$ cat src/rtl/cdb_arbiter.sv
// Round-robin arbiter that registers one finished FU result per cycle onto the common data bus.
// Optional conflict counter port enabled by defining CDB_PERF_EN.
module cdb_arbiter #(
    parameter int unsigned NUM_REQ  = 4,
    parameter int unsigned ROB_IX_W = 3,
    parameter int unsigned DATA_W   = 32
) (
    input  logic                          clk_in,
    input  logic                          rst_n_in,
    input  logic [NUM_REQ-1:0]            req_valid_in,
    input  logic [NUM_REQ*ROB_IX_W-1:0]   req_rob_ix_in,
    input  logic [NUM_REQ*DATA_W-1:0]     req_data_in,
    output logic [NUM_REQ-1:0]            req_read_out,
    input  logic                          cdb_ready_in,
    input  logic                          flush_in,
    output logic                          cdb_valid_out,
    output logic [ROB_IX_W-1:0]           cdb_rob_ix_out,
    output logic [DATA_W-1:0]             cdb_value_out,
    output logic [$clog2(NUM_REQ)-1:0]    cdb_src_out
`ifdef CDB_PERF_EN
    ,
    output logic [31:0]                   conflict_cnt_out
`endif
);

    localparam int unsigned SRC_W = $clog2(NUM_REQ);

    logic                cdb_valid_q;
    logic [ROB_IX_W-1:0] cdb_rob_ix_q;
    logic [DATA_W-1:0]   cdb_value_q;
    logic [SRC_W-1:0]    cdb_src_q;
    logic [SRC_W-1:0]    prio_ptr_q, prio_ptr_d;

    logic                adv;
    logic [NUM_REQ-1:0]  grant;
    logic                grant_any;
    logic [SRC_W-1:0]    grant_ix;
    logic [ROB_IX_W-1:0] sel_rob_ix;
    logic [DATA_W-1:0]   sel_data;

    assign adv = !flush_in && (cdb_ready_in || !cdb_valid_q);

    // First requester at or after prio_ptr_q, wrapping modulo NUM_REQ.
    always_comb begin
        grant     = '0;
        grant_any = 1'b0;
        grant_ix  = '0;
        if (adv && rst_n_in) begin
            for (int unsigned k = 0; k < NUM_REQ; k++) begin
                if (!grant_any && req_valid_in[(32'(prio_ptr_q) + k) % NUM_REQ]) begin
                    grant_any = 1'b1;
                    grant_ix  = SRC_W'((32'(prio_ptr_q) + k) % NUM_REQ);
                end
            end
            if (grant_any) begin
                grant[grant_ix] = 1'b1;
            end
        end
    end

    always_comb begin
        sel_rob_ix = req_rob_ix_in[grant_ix*ROB_IX_W +: ROB_IX_W];
        sel_data   = req_data_in[grant_ix*DATA_W +: DATA_W];
        prio_ptr_d = (grant_ix == SRC_W'(NUM_REQ - 1)) ? '0 : grant_ix + 1'b1;
    end

    always_ff @(posedge clk_in or negedge rst_n_in) begin
        if (!rst_n_in) begin
            cdb_valid_q  <= 1'b0;
            cdb_rob_ix_q <= '0;
            cdb_value_q  <= '0;
            cdb_src_q    <= '0;
            prio_ptr_q   <= '0;
        end else if (flush_in) begin
            cdb_valid_q <= 1'b0;
        end else if (adv) begin
            if (grant_any) begin
                cdb_valid_q  <= 1'b1;
                cdb_rob_ix_q <= sel_rob_ix;
                cdb_value_q  <= sel_data;
                cdb_src_q    <= grant_ix;
                prio_ptr_q   <= prio_ptr_d;
            end else begin
                cdb_valid_q <= 1'b0;
            end
        end
    end

    assign req_read_out   = grant;
    assign cdb_valid_out  = cdb_valid_q;
    assign cdb_rob_ix_out = cdb_rob_ix_q;
    assign cdb_value_out  = cdb_value_q;
    assign cdb_src_out    = cdb_src_q;

`ifdef CDB_PERF_EN
    logic [31:0] conflict_cnt_q;
    logic        multi_req;
    logic        conflict;

    // Two or more bits set iff clearing the lowest set bit leaves something.
    assign multi_req = |(req_valid_in & (req_valid_in - 1'b1));
    assign conflict  = adv ? multi_req : |req_valid_in;

    always_ff @(posedge clk_in or negedge rst_n_in) begin
        if (!rst_n_in) begin
            conflict_cnt_q <= '0;
        end else if (conflict && conflict_cnt_q != 32'hFFFF_FFFF) begin
            conflict_cnt_q <= conflict_cnt_q + 32'd1;
        end
    end

    assign conflict_cnt_out = conflict_cnt_q;
`endif

endmodule

$ cat config.mk
export PLATFORM = asap7
export DESIGN_NAME = cdb_arbiter
export DESIGN_NICKNAME = d
export VERILOG_FILES = /design/src/rtl/cdb_arbiter.sv
export SDC_FILE = /design/constraint.sdc
export NUM_CORES = 1
export LEC_CHECK = 0
export BUFFER_PORTS_ARGS = -buffer_cell BUFx2_ASAP7_75t_R
export CORE_MARGIN = 2
export CORE_UTILIZATION = 48
export CORNER = BC
export DETAILED_ROUTE_END_ITERATION = 7
export PLACE_DENSITY = 0.82
export SLEW_MARGIN = 10
export SYNTH_ARGS = -nofsm -noshare
export SYNTH_HDL_FRONTEND = slang
export SYNTH_SLANG_ARGS = --single-unit
export TNS_END_PERCENT = 30
$ cat constraint.sdc
# times in ps, capacitances in fF
create_clock -name clk_in -period 380 [get_ports clk_in]
set_input_delay 19 -clock clk_in [delete_from_list [all_inputs] [get_ports clk_in]]
set_output_delay 19 -clock clk_in [all_outputs]
set_load 2 [all_outputs]
==> results of run 1 <==
## worst max-delay path: stages (launching register included)
cell         delay, ps
DFFASRHQNx1         65
OR3x2               34
OA211x2             65
NAND2x1             36
NOR2x1              11
BUFx2               20
## state kept, by name, summed over array words and instances (netlist names)
name / cells
cdb_rob_ix_out: 3
prio_ptr_q: 2
cdb_valid_out: 1
cdb_src_out: 2
cdb_value_out: 32
## synthesized netlist by cell type, drive strengths merged
library cell,number,area share [%]
INV,48,4.4
BUF,43,8.3
DFFASRHQN,40,31
AND2,37,6.8
AO221,37,11
OR4,36,7.6
AO32,35,8.4
OA31,35,16
AO21,7,1.3
AND3,3,0.54
NAND2,3,0.54
NOR2,3,0.54
OA21,3,0.63
OA211,2,0.48
OAI21,2,0.48
OR3,2,0.39
AO211,1,0.48
AOI21,1,0.24
AOI22,1,0.30
TIEHI,1,0.090
XNOR2,1,0.33
## worst paths after layout
| kind | start | endpoint | slack (ps) | cells after the start |
|---|---|---|---|---|
| max in group asynchronous | rst_n_in | cdb_value_out[14]$_DFFE_PN0P_ | 328 | 4 |
| max | prio_ptr_q[1]$_DFFE_PN0P_ | req_read_out[1] | 81 | 5 |
| min | rst_n_in | cdb_src_out[0]$_DFFE_PN0P_ | 7 | 4 |
| min reg2reg | cdb_src_out[1]$_DFFE_PN0P_ | cdb_src_out[1]$_DFFE_PN0P_ | 39 | 1 |
| min in group clk_in | req_data_in[82] | cdb_value_out[18]$_DFFE_PN0P_ | 8 | 3 |
| max reg2reg | prio_ptr_q[1]$_DFFE_PN0P_ | cdb_value_out[3]$_DFFE_PN0P_ | 109 | 6 |
## routing by layer
layer  vias up  global-route usage (%)  part of all wire (%)
M2        2360                   17.79                    30
M7           -                       0                     0
M6           0                       0                     0
M4         149                   4.947                    15
M1        1688                       -                     -
M3         448                   16.34                    41
M5           0                   6.456                    13
## cells by family (layout without fill, tap and decap cells)
logic type | after synthesis | in the layout | synth area share [%]
flip-flops | 40 | 40 | 31.30
other | 1 | 40 | 0.09028
XOR/XNOR | 1 | 1 | 0.3310
AND/OR/NAND/NOR | 84 | 84 | 16.40
AO/OA/AOI/OAI | 124 | 124 | 39.24
buffers and inverters | 91 | 260 | 12.64
## cell type report
| class | instances | area [µm²] | area share (%) |
|---|---|---|---|
| multi-input cells | 209 | 27.12 | 42.37 |
| flip-flops and latches | 40 | 15.16 | 23.69 |
| repair buffers | 204 | 15.08 | 23.55 |
| inverters | 48 | 2.114 | 3.303 |
| well taps | 72 | 2.100 | 3.280 |
| tie cells | 40 | 1.750 | 2.733 |
| clock buffers | 8 | 0.6853 | 1.071 |
## placed cells by master, fill, tap and decap left out, types with 2 or more instances in the layout
cell type | Yosys | layout
AND2x2 | 36 | 36
AND3x1 | 3 | 3
AO21x1 | 7 | 7
AO221x1 | 37 | 37
AO32x1 | 35 | 35
BUFx2 | 31 | 201
BUFx3 | 6 | 9
DFFASRHQNx1 | 40 | 40
INVx1 | 47 | 47
NAND2x1 | 3 | 3
NOR2x1 | 3 | 3
OA211x2 | 2 | 2
OA21x2 | 3 | 3
OA31x2 | 35 | 35
OAI21x1 | 2 | 2
OR4x1 | 36 | 36
TIEHIx1 | 1 | 40
## stage by stage
step	power, W	utilization, %
after detailed placement	0.0006069	64.83
final	0.0006914	65.92
after CTS	0.0006942	65.92
after global placement	0.0006013	64.83
after global routing	0.0007159	65.92
after floorplan	0.0005359	-
## power by group through the flow
stage / clock network [W] / logic, W / registers, W
final: 0.0000884 / 0.000387 / 0.000216
after global routing: 0.0000933 / 0.000404 / 0.000219
after CTS: 0.0000901 / 0.000388 / 0.000216
after detailed placement: 0 / 0.000386 / 0.000221
after global placement: 0 / 0.000381 / 0.000220
after floorplan: 0 / 0.000321 / 0.000215
==> flow_metrics.env, run 1 <==
export IMPL_dieArea_um2=197.3
export IMPL_swShare_pct=42.29
export IMPL_h_tree_depth=2
export IMPL_vias=4645
export IMPL_placed_area_um2=62.96
export IMPL_start_kind="register"
export IMPL_cp_data_arrival_time_ps=280
export IMPL_cap_violations=0
export IMPL_num_antenna_cells=0
export IMPL_syn_avg_cell_area_um2=0.1421
export IMPL_path_class="reg -> out"
export IMPL_ys_types=27
export IMPL_rsz0062_at_grt="no"
export IMPL_drtAntennaViolNets=0
export IMPL_holdBufCountCts=5
export IMPL_status="finished clean"
export IMPL_routabilityCongestion=0.5677
export IMPL_pre_cts_ws_ps=117.8
export IMPL_syn_area_um2=48.45
export IMPL_stdcell_area_um2=64.01
export IMPL_dp_cells=608
export IMPL_portBuffers=189
export IMPL_io_pins=190
export IMPL_grtUsageTotal_pct=9.155
export IMPL_synth_seq_cells=40
export IMPL_netlist_instances=341
export IMPL_p_int_w=0.0003990
export IMPL_final_nets=696
export IMPL_die_w_um=14.05
export IMPL_vias_per_cell=7.480
export IMPL_leakagePower_nw=30.11
export IMPL_worstPathMaxFanout=24
export IMPL_min_path_type="in -> async"
export IMPL_worstMarginPinSlew_ps=124.8
export IMPL_slew_headroom_pct=60.98
export IMPL_power_frac_comb_pct=55.9
export IMPL_drc_errors=0
export IMPL_start_util_pct=49.89
export IMPL_grt_overflow=0
export IMPL_layout_cells_non_filler=621
export IMPL_n_fill_cell=540
export IMPL_m4WireLength_um=241
export IMPL_hpwl_um=1233
export IMPL_clkPwrFrac_pct=12.8
export IMPL_setup_violations=0
export IMPL_grt_pass1_wl_um=2312
export IMPL_period_minus_slack_ps=299.0
export IMPL_layout_drive_gt1_share_pct=53.37
export IMPL_drt_iter0_markers=149
export IMPL_hold_violations=0
export IMPL_drtPass1Iterations=4
export IMPL_ctsLongestPathBuffers=2
export IMPL_cts_setup_buffers=0
export IMPL_route_detailed_wl_per_inst_um=2.530
export IMPL_ir_worst_vdd_mv=3.338
export IMPL_holdWs_ps=7.335
export IMPL_wl_um=1571
export IMPL_cts_clk_slew_worst_paths_ps=28
export IMPL_p_seq_share_pct=31.3
export IMPL_clock_latency_ps=40
export IMPL_grt_max_degree=47
export IMPL_cts_resized=0
export IMPL_cts_buffers_inserted=5
export IMPL_end_kind="primary output"
export IMPL_cts_root_buffer="BUFx2"
export IMPL_yosys_warnings=1
export IMPL_skew_ps=4.279
export IMPL_syn2layout_area_growth_pct=32.11
export IMPL_setup_tns_ps=0
export IMPL_worstPathRequired_ps=361
export IMPL_finalWorstSetupSlack_ps=80.96
export IMPL_rows=36
export IMPL_core_area_um2=97.10
export IMPL_ys_seq_area_share_pct=31.30
export IMPL_die_h_um=14.05
export IMPL_drv_slew=0
export IMPL_timing_final_crit_share_pct=78.70
export IMPL_fmax_ghz=3.344
export IMPL_switching_power_w=0.0002924
export IMPL_m3_length_um=651
export IMPL_p_per_area_nw_per_um2=10800
export IMPL_grt_pass1_vias=4208
export IMPL_cts_sinks=40
export IMPL_wirelength_m2_um=476
export IMPL_cts_tree="built"
(Power assumes the default switching activity.)
==> run 2: changes to the inputs <==
--- a/config.mk
+++ b/config.mk
@@ -7,10 +7,10 @@
 export LEC_CHECK = 0
 export BUFFER_PORTS_ARGS = -buffer_cell BUFx2_ASAP7_75t_R
 export CORE_MARGIN = 2
-export CORE_UTILIZATION = 48
+export CORE_UTILIZATION = 44
 export CORNER = BC
 export DETAILED_ROUTE_END_ITERATION = 7
-export PLACE_DENSITY = 0.82
+export PLACE_DENSITY = 0.8
 export SLEW_MARGIN = 10
 export SYNTH_ARGS = -nofsm -noshare
 export SYNTH_HDL_FRONTEND = slang
==> constraint.sdc (replaced) <==
# times in ps, capacitances in fF
create_clock -name clk_in -period 248 [get_ports clk_in]
set_input_delay 12.4 -clock clk_in [delete_from_list [all_inputs] [get_ports clk_in]]
set_output_delay 12.4 -clock clk_in [all_outputs]
set_load 2 [all_outputs]
==> run 2 against run 1 <==
First-iteration DRC count decreased by 35%. Critical path depth is 2 higher. Final area is 7.0% higher. Die area increased by 6.5%. Highest routed layer unchanged.
==> flow_metrics.env, run 2 (same netlist as run 1, synthesis figures left out) <==
export IMPL_skew_ps=3.977
export IMPL_grt_max_degree=57
export IMPL_end_kind="register"
export IMPL_period_minus_slack_ps=239.6
export IMPL_cts_sinks=40
export IMPL_final_common_cell="BUFx2"
export IMPL_layout_cells_non_filler=675
export IMPL_route_detailed_wl_per_inst_um=2.527
export IMPL_cts_clk_slew_worst_paths_ps=28
export IMPL_m2_usage_pct=17.01
export IMPL_layout_drive_gt1_share_pct=57.43
export IMPL_core_area_um2=106.9
export IMPL_most_common_layout_cells="BUFx2 (236), INVx1 (46), DFFASRHQNx1 (40), TIEHIx1 (40), AO221x1 (37)"
export IMPL_top_usage_layer="M2"
export IMPL_drtPass1Iterations=4
export IMPL_placed_area_um2=63.74
export IMPL_worstPathMaxFanout=35
export IMPL_cp_data_arrival_time_ps=268
export IMPL_hp_start="cdb_ready_in"
export IMPL_regToRegStartpoint="prio_ptr_q[1]$_DFFE_PN0P_"
export IMPL_vias=4922
export IMPL_leakagePower_nw=33.35
export IMPL_finalWorstSetupSlack_ps=8.435
export IMPL_grtUsageTotal_pct=8.901
export IMPL_routabilityCongestion=0.5619
export IMPL_n_fill_cell=542
export IMPL_stdcell_area_um2=68.50
export IMPL_worstPathRequired_ps=276
export IMPL_vias_per_cell=7.292
export IMPL_dp_cells=617
export IMPL_path_class="reg -> reg"
export IMPL_final_core_util_pct=64.06
export IMPL_ctsLongestPathBuffers=2
export IMPL_clock_latency_ps=40
export IMPL_final_nets=746
export IMPL_drv_slew=0
export IMPL_portBuffers=189
export IMPL_largest_reg_flops=32
export IMPL_grt_overflow=0
export IMPL_setup_violations=0
export IMPL_grt_pass1_vias=4480
export IMPL_drt_iter0_markers=97
export IMPL_start_kind="register"
export IMPL_io_pins=190
export IMPL_r2r_setup_slack_ps=8
export IMPL_drtAntennaViolNets=0
export IMPL_rows=38
export IMPL_cts_root_buffer="BUFx2"
export IMPL_dieArea_um2=210.0
export IMPL_hold_violations=0
export IMPL_timing_final_crit_share_pct=96.60
export IMPL_min_to="cdb_valid_out$_DFFE_PN0P_"
export IMPL_cts_buffers_inserted=5
export IMPL_status="finished clean"
export IMPL_worstMarginPinSlew_ps=100.6
export IMPL_syn2layout_area_growth_pct=41.38
export IMPL_pre_cts_ws_ps=28.75
export IMPL_setup_tns_ps=0
export IMPL_rsz0062_at_grt="no"
export IMPL_ir_worst_vdd_mv=5.626
export IMPL_fmax_ghz=4.174
export IMPL_min_path_type="in -> reg"
export IMPL_hpwl_um=1235
export IMPL_die_w_um=14.49
export IMPL_rr_endpoint="cdb_value_out[26]$_DFFE_PN0P_"
export IMPL_h_tree_depth=2
export IMPL_use_m4_pct=5.529
export IMPL_cap_violations=0
export IMPL_min_delay_path_depth=4
export IMPL_drc_errors=0
export IMPL_grt_pass1_wl_um=2395
export IMPL_num_antenna_cells=0
export IMPL_p_per_area_nw_per_um2=16920
export IMPL_use_m3_pct=16.34
export IMPL_cts_tree="built"
export IMPL_r2r_cells=7
export IMPL_start_util_pct=45.31
export IMPL_wl_um=1706
export IMPL_die_h_um=14.49
export IMPL_slew_headroom_pct=68.55
-- run 2: cell types whose count changed in the layout (fill, tap and decap cells not counted) --
cell | previous run | this run
BUFx6f | 1 | 3
BUFx10 | 0 | 1
BUFx2 | 201 | 236
BUFx4 | 0 | 2
AND2x2 | 36 | 35
BUFx12 | 0 | 1
INVx2 | 1 | 2
BUFx3 | 9 | 17
BUFx4f | 0 | 1
AND2x4 | 1 | 2
INVx1 | 47 | 46
-- run 2: layout make-up --
cell class              instances  area [µm²]  area share (%)
multi-input cells             209       27.18           39.68
repair buffers                254       19.38           28.29
flip-flops and latches         40       15.16           22.14
well taps                      76       2.216           3.235
inverters                      48       2.129           3.108
tie cells                      40       1.750           2.554
clock buffers                   8      0.6853           1.000
-- run 2: worst max-delay path by stage --
stage | start | endpoint | slack [ps]
4_1_cts | prio_ptr_q[1]$_DFFE_PN0P_ | req_read_out[0] | 1
3_3_place_gp | prio_ptr_q[1]$_DFFE_PN0P_ | cdb_rob_ix_out[1]$_DFFE_PN0P_ | 33
5_1_grt | prio_ptr_q[1]$_DFFE_PN0P_ | req_read_out[3] | 2
3_5_place_dp | prio_ptr_q[1]$_DFFE_PN0P_ | cdb_value_out[10]$_DFFE_PN0P_ | 29
2_1_floorplan | prio_ptr_q[1]$_DFFE_PN0P_ | prio_ptr_q[0]$_DFFE_PN0P_ | 46
6_report | prio_ptr_q[1]$_DFFE_PN0P_ | cdb_value_out[26]$_DFFE_PN0P_ | 8
-- run 2: timing repair --
item / 4_1_cts / 5_1_grt
setup buffers: 5 / 3
gates cloned: 0 / 2
resized for setup: 4 / 4
hold buffers: 4 / 36
endpoints found under the setup margin: 4 / 3
endpoints found under the hold margin: 32 / 23
pin swaps: 2 / 3
-- run 2: metrics by stage --
stage | hold slack (ps) | power, W
2_1_floorplan | -4.504 | 0.0008211
3_3_place_gp | 33.33 | 0.0009403
3_5_place_dp | 34.30 | 0.0009504
4_1_cts | 0.1229 | 0.001104
5_1_grt | -0.04732 | 0.001198
6_report | 1.860 | 0.001159
-- run 2: worst max-delay path, stage by stage, from the launching register on --
cell and delay [ps]:
DFFASRHQNx1 58, BUFx3 21, NAND2x1 10, AO21x1 17, OA21x2 49, AO221x1 28, AO32x1 18, BUFx2 14
-- run 2: power breakdown --
group	internal (W)	leakage (nW)	switching [W]
sequential	0.000303	4.74	0.0000258
combinational	0.000323	28.1	0.000371
clock	0.0000556	0.457	0.0000813
-- run 2: metal layers --
metal	share of wire (%)	routed length, µm	vias up
M2	29	492	2568
M1	-	-	1788
M4	16	272	131
M6	0	0	0
M5	9.5	162	0
M7	0	0	-
M3	46	779	435
==> run 3: changes to the inputs <==
--- a/config.mk
+++ b/config.mk
@@ -5,12 +5,13 @@
 export SDC_FILE = /design/constraint.sdc
 export NUM_CORES = 1
 export LEC_CHECK = 0
+export ABC_AREA = 1
 export BUFFER_PORTS_ARGS = -buffer_cell BUFx2_ASAP7_75t_R
 export CORE_MARGIN = 2
-export CORE_UTILIZATION = 44
+export CORE_UTILIZATION = 47
 export CORNER = BC
 export DETAILED_ROUTE_END_ITERATION = 7
-export PLACE_DENSITY = 0.8
+export PLACE_DENSITY = 0.79
 export SLEW_MARGIN = 10
 export SYNTH_ARGS = -nofsm -noshare
 export SYNTH_HDL_FRONTEND = slang
==> run 3 against run 2 <==
The run now ends with negative setup slack unresolved. Final cell count is 59% higher. Via count rose by 32%. Largest cell class unchanged. Register-to-register slack got worse by 33 ps.
==> flow_metrics.env, run 3 <==
export IMPL_status="complete, but fails checks"
export IMPL_violations="negative setup slack"
export IMPL_min_path_type="in -> async"
export IMPL_num_antenna_cells=0
export IMPL_stdcell_area_um2=98.93
export IMPL_m3_length_um=1003
export IMPL_cts_buffers_inserted=5
export IMPL_grt_pass1_wl_um=3211
export IMPL_routabilityCongestion=0.5606
export IMPL_n_fill_cell=617
export IMPL_route_detailed_wl_per_inst_um=1.960
export IMPL_ir_worst_vdd_mv=10.42
export IMPL_cts_root_buffer="BUFx4"
export IMPL_die_w_um=15.90
export IMPL_grt_max_degree=41
export IMPL_grt_overflow=0
export IMPL_grt_pass1_vias=6220
export IMPL_fmax_ghz=3.620
export IMPL_yosys_warnings=1
export IMPL_cts_sinks=40
export IMPL_synth_top_area_share_pct=22.80
export IMPL_synth_area_leaders="DFFASRHQNx1 (23%), OAI21x1 (20%), NAND2x1 (16%)"
export IMPL_synth_common_cells="INVx1 (151), NAND2x1 (122), OAI21x1 (115)"
export IMPL_placed_area_um2=84.33
export IMPL_p_per_area_nw_per_um2=30680
export IMPL_portBuffers=189
export IMPL_largest_reg_flops=32
export IMPL_pre_cts_ws_ps=-3.477
export IMPL_synth_seq_cells=40
export IMPL_drtAntennaViolNets=0
export IMPL_layout_drive_gt1_share_pct=44.08
export IMPL_final_nets=1136
export IMPL_rsz0062_at_grt="yes"
export IMPL_rows=43
export IMPL_start_kind="register"
export IMPL_cts_clk_slew_worst_paths_ps=20
export IMPL_r2r_cells=15
export IMPL_ys_seq_area_share_pct=22.80
export IMPL_syn_area_um2=66.51
export IMPL_drt_iter0_markers=143
export IMPL_worstPathRequired_ps=236
export IMPL_drc_errors=0
export IMPL_cp_depth=11
export IMPL_worstPathMaxFanout=6
export IMPL_synth_ff_type="DFFASRHQNx1"
export IMPL_cp_data_arrival_time_ps=264
export IMPL_cp_top_family="simple AND/OR/NAND/NOR gates"
export IMPL_slew_headroom_pct=63.48
export IMPL_final_common_cell="BUFx2"
export IMPL_hold_violations=0
export IMPL_vias=6507
export IMPL_leakagePower_nw=55.82
export IMPL_io_pins=190
export IMPL_start_util_pct=48.44
export IMPL_cp_cell_sequence="BUFx6f > XNOR2x2 > NAND2x2 > NAND2x2 > NAND2x1 > OAI21x1 > INVx2 > NAND2x1 > NOR2x1 > AND2x2 > BUFx3"
export IMPL_timing_final_crit_share_pct=111.4
export IMPL_synthArstFlopShare_pct=100.0
export IMPL_synth_top_cell_by_area="DFFASRHQNx1"
export IMPL_setup_tns_ps=-685.4
export IMPL_setup_violations=40
export IMPL_drv_slew=0
export IMPL_period_minus_slack_ps=276.2
export IMPL_path_class="reg -> out"
export IMPL_drtPass1Iterations=4
export IMPL_wl_um=2107
export IMPL_core_area_um2=137.3
export IMPL_top_layer="M5"
export IMPL_ctsLongestPathBuffers=2
export IMPL_most_common_layout_cells="BUFx2 (331), INVx1 (151), OAI21x1 (115), NAND2x1 (110)"
export IMPL_cap_violations=0
export IMPL_netlist_instances=587
export IMPL_end_kind="primary output"
export IMPL_m4WireLength_um=265
export IMPL_dieArea_um2=252.7
export IMPL_grtUsageTotal_pct=10.01
export IMPL_crit_buf_inv=3
export IMPL_h_tree_depth=2
export IMPL_ys_types=26
export IMPL_syn_avg_cell_area_um2=0.1133
export IMPL_cp_slowest_cell="DFFASRHQNx1"
export IMPL_cts_tree="built"
export IMPL_worstMarginPinSlew_ps=116.9
export IMPL_skew_ps=2.278
export IMPL_die_h_um=15.90
export IMPL_clock_latency_ps=43
export IMPL_yosysMostFrequentCell="INVx1"
export IMPL_critPathMaxStageDelay_ps=48
export IMPL_wirelength_m2_um=666
export IMPL_vias_per_cell=6.053
export IMPL_hpwl_um=1433
export IMPL_finalWorstSetupSlack_ps=-28.24
export IMPL_syn2layout_area_growth_pct=48.73
-- run 3: changes by cell type in the layout (fill, tap and decap cells not counted), sizes merged, moves of 35 or more --
cell   before  now
AO221      37    0
AO32       35    0
AOI21       1   40
BUF       262  400
INV        48  156
NAND2       3  123
NAND3       0   38
OA31       35    0
OAI21       2  115
OR4        36    0
-- run 3: through the flow --
step                power (W)  hold slack [ps]  std cells  utilization, %
floorplan            0.002252           -4.504        626               -
global placement     0.002632            32.30        909           61.42
detailed placement   0.002643            32.99        909           61.42
CTS                  0.003001            4.393       1073           71.41
global route         0.003147            5.321       1075           72.05
finish               0.003035            2.789       1075           72.05
-- run 3: where the power goes --
part | internal (W) | switching [W]
logic | 0.00100 | 0.00141
registers | 0.000416 | 0.0000447
clock network | 0.0000742 | 0.0000859
total | 0.00149 | 0.00154
-- run 3: logic make-up (layout without fill, tap and decap cells) --
family / after synthesis / count (layout) / share of synthesized area [%]
buffers and inverters: 193 / 556 / 18.61
other: 1 / 40 / 0.06576
xor gates and xnor gates: 2 / 2 / 0.5042
DFF: 40 / 40 / 22.80
and+or+nand+nor: 190 / 190 / 29.96
AOI/OAI and AO/OA: 161 / 161 / 28.06
-- run 3: worst register-to-register path: cells and delay by family (launching register included) --
family | cells | stage delay (ps)
DFF | 1 | 48
AOI/OAI and AO/OA | 6 | 75
buffers and inverters | 6 | 102
and+or+nand+nor | 3 | 36
-- run 3: layout make-up --
type | instances | area, µm² | area share (%)
timing repair buffer | 393 | 31.81 | 32.16
multi-input combinational | 353 | 39.86 | 40.29
tie | 40 | 1.750 | 1.769
sequential | 40 | 15.16 | 15.33
tap | 86 | 2.508 | 2.535
clock buffer | 7 | 0.7582 | 0.7664
clock inverter | 1 | 0.08748 | 0.08843
inverter | 155 | 6.984 | 7.060
-- run 3: final timing paths --
path | slack, ps | from | end
worst max-delay path | -28 | prio_ptr_q[0]$_DFFE_PN0P_ | req_read_out[0]
worst min-delay path | 3 | rst_n_in | cdb_value_out[25]$_DFFE_PN0P_
worst max register to register | -25 | prio_ptr_q[0]$_DFFE_PN0P_ | cdb_value_out[9]$_DFFE_PN0P_
worst min register to register | 47 | cdb_src_out[1]$_DFFE_PN0P_ | cdb_src_out[1]$_DFFE_PN0P_
max in group asynchronous | 210 | rst_n_in | cdb_value_out[16]$_DFFE_PN0P_
min in group clk_in | 5 | req_data_in[21] | cdb_value_out[21]$_DFFE_PN0P_
-- run 3: repair_timing --
item / CTS / global route
pin swaps: 14 / 11
hold buffers: 145 / 0
gates cloned: 2 / 0
endpoints found under the hold margin: 49 / 0
setup buffers: 9 / 2
setup endpoints to repair: 39 / 40
resized for setup: 32 / 12
-- run 3: per-layer routing --
layer	vias up	global-route usage, %
M2	3326	20.40
M3	523	20.54
M5	0	4.425
M6	0	0
M1	2527	-
M7	-	0
M4	131	3.350
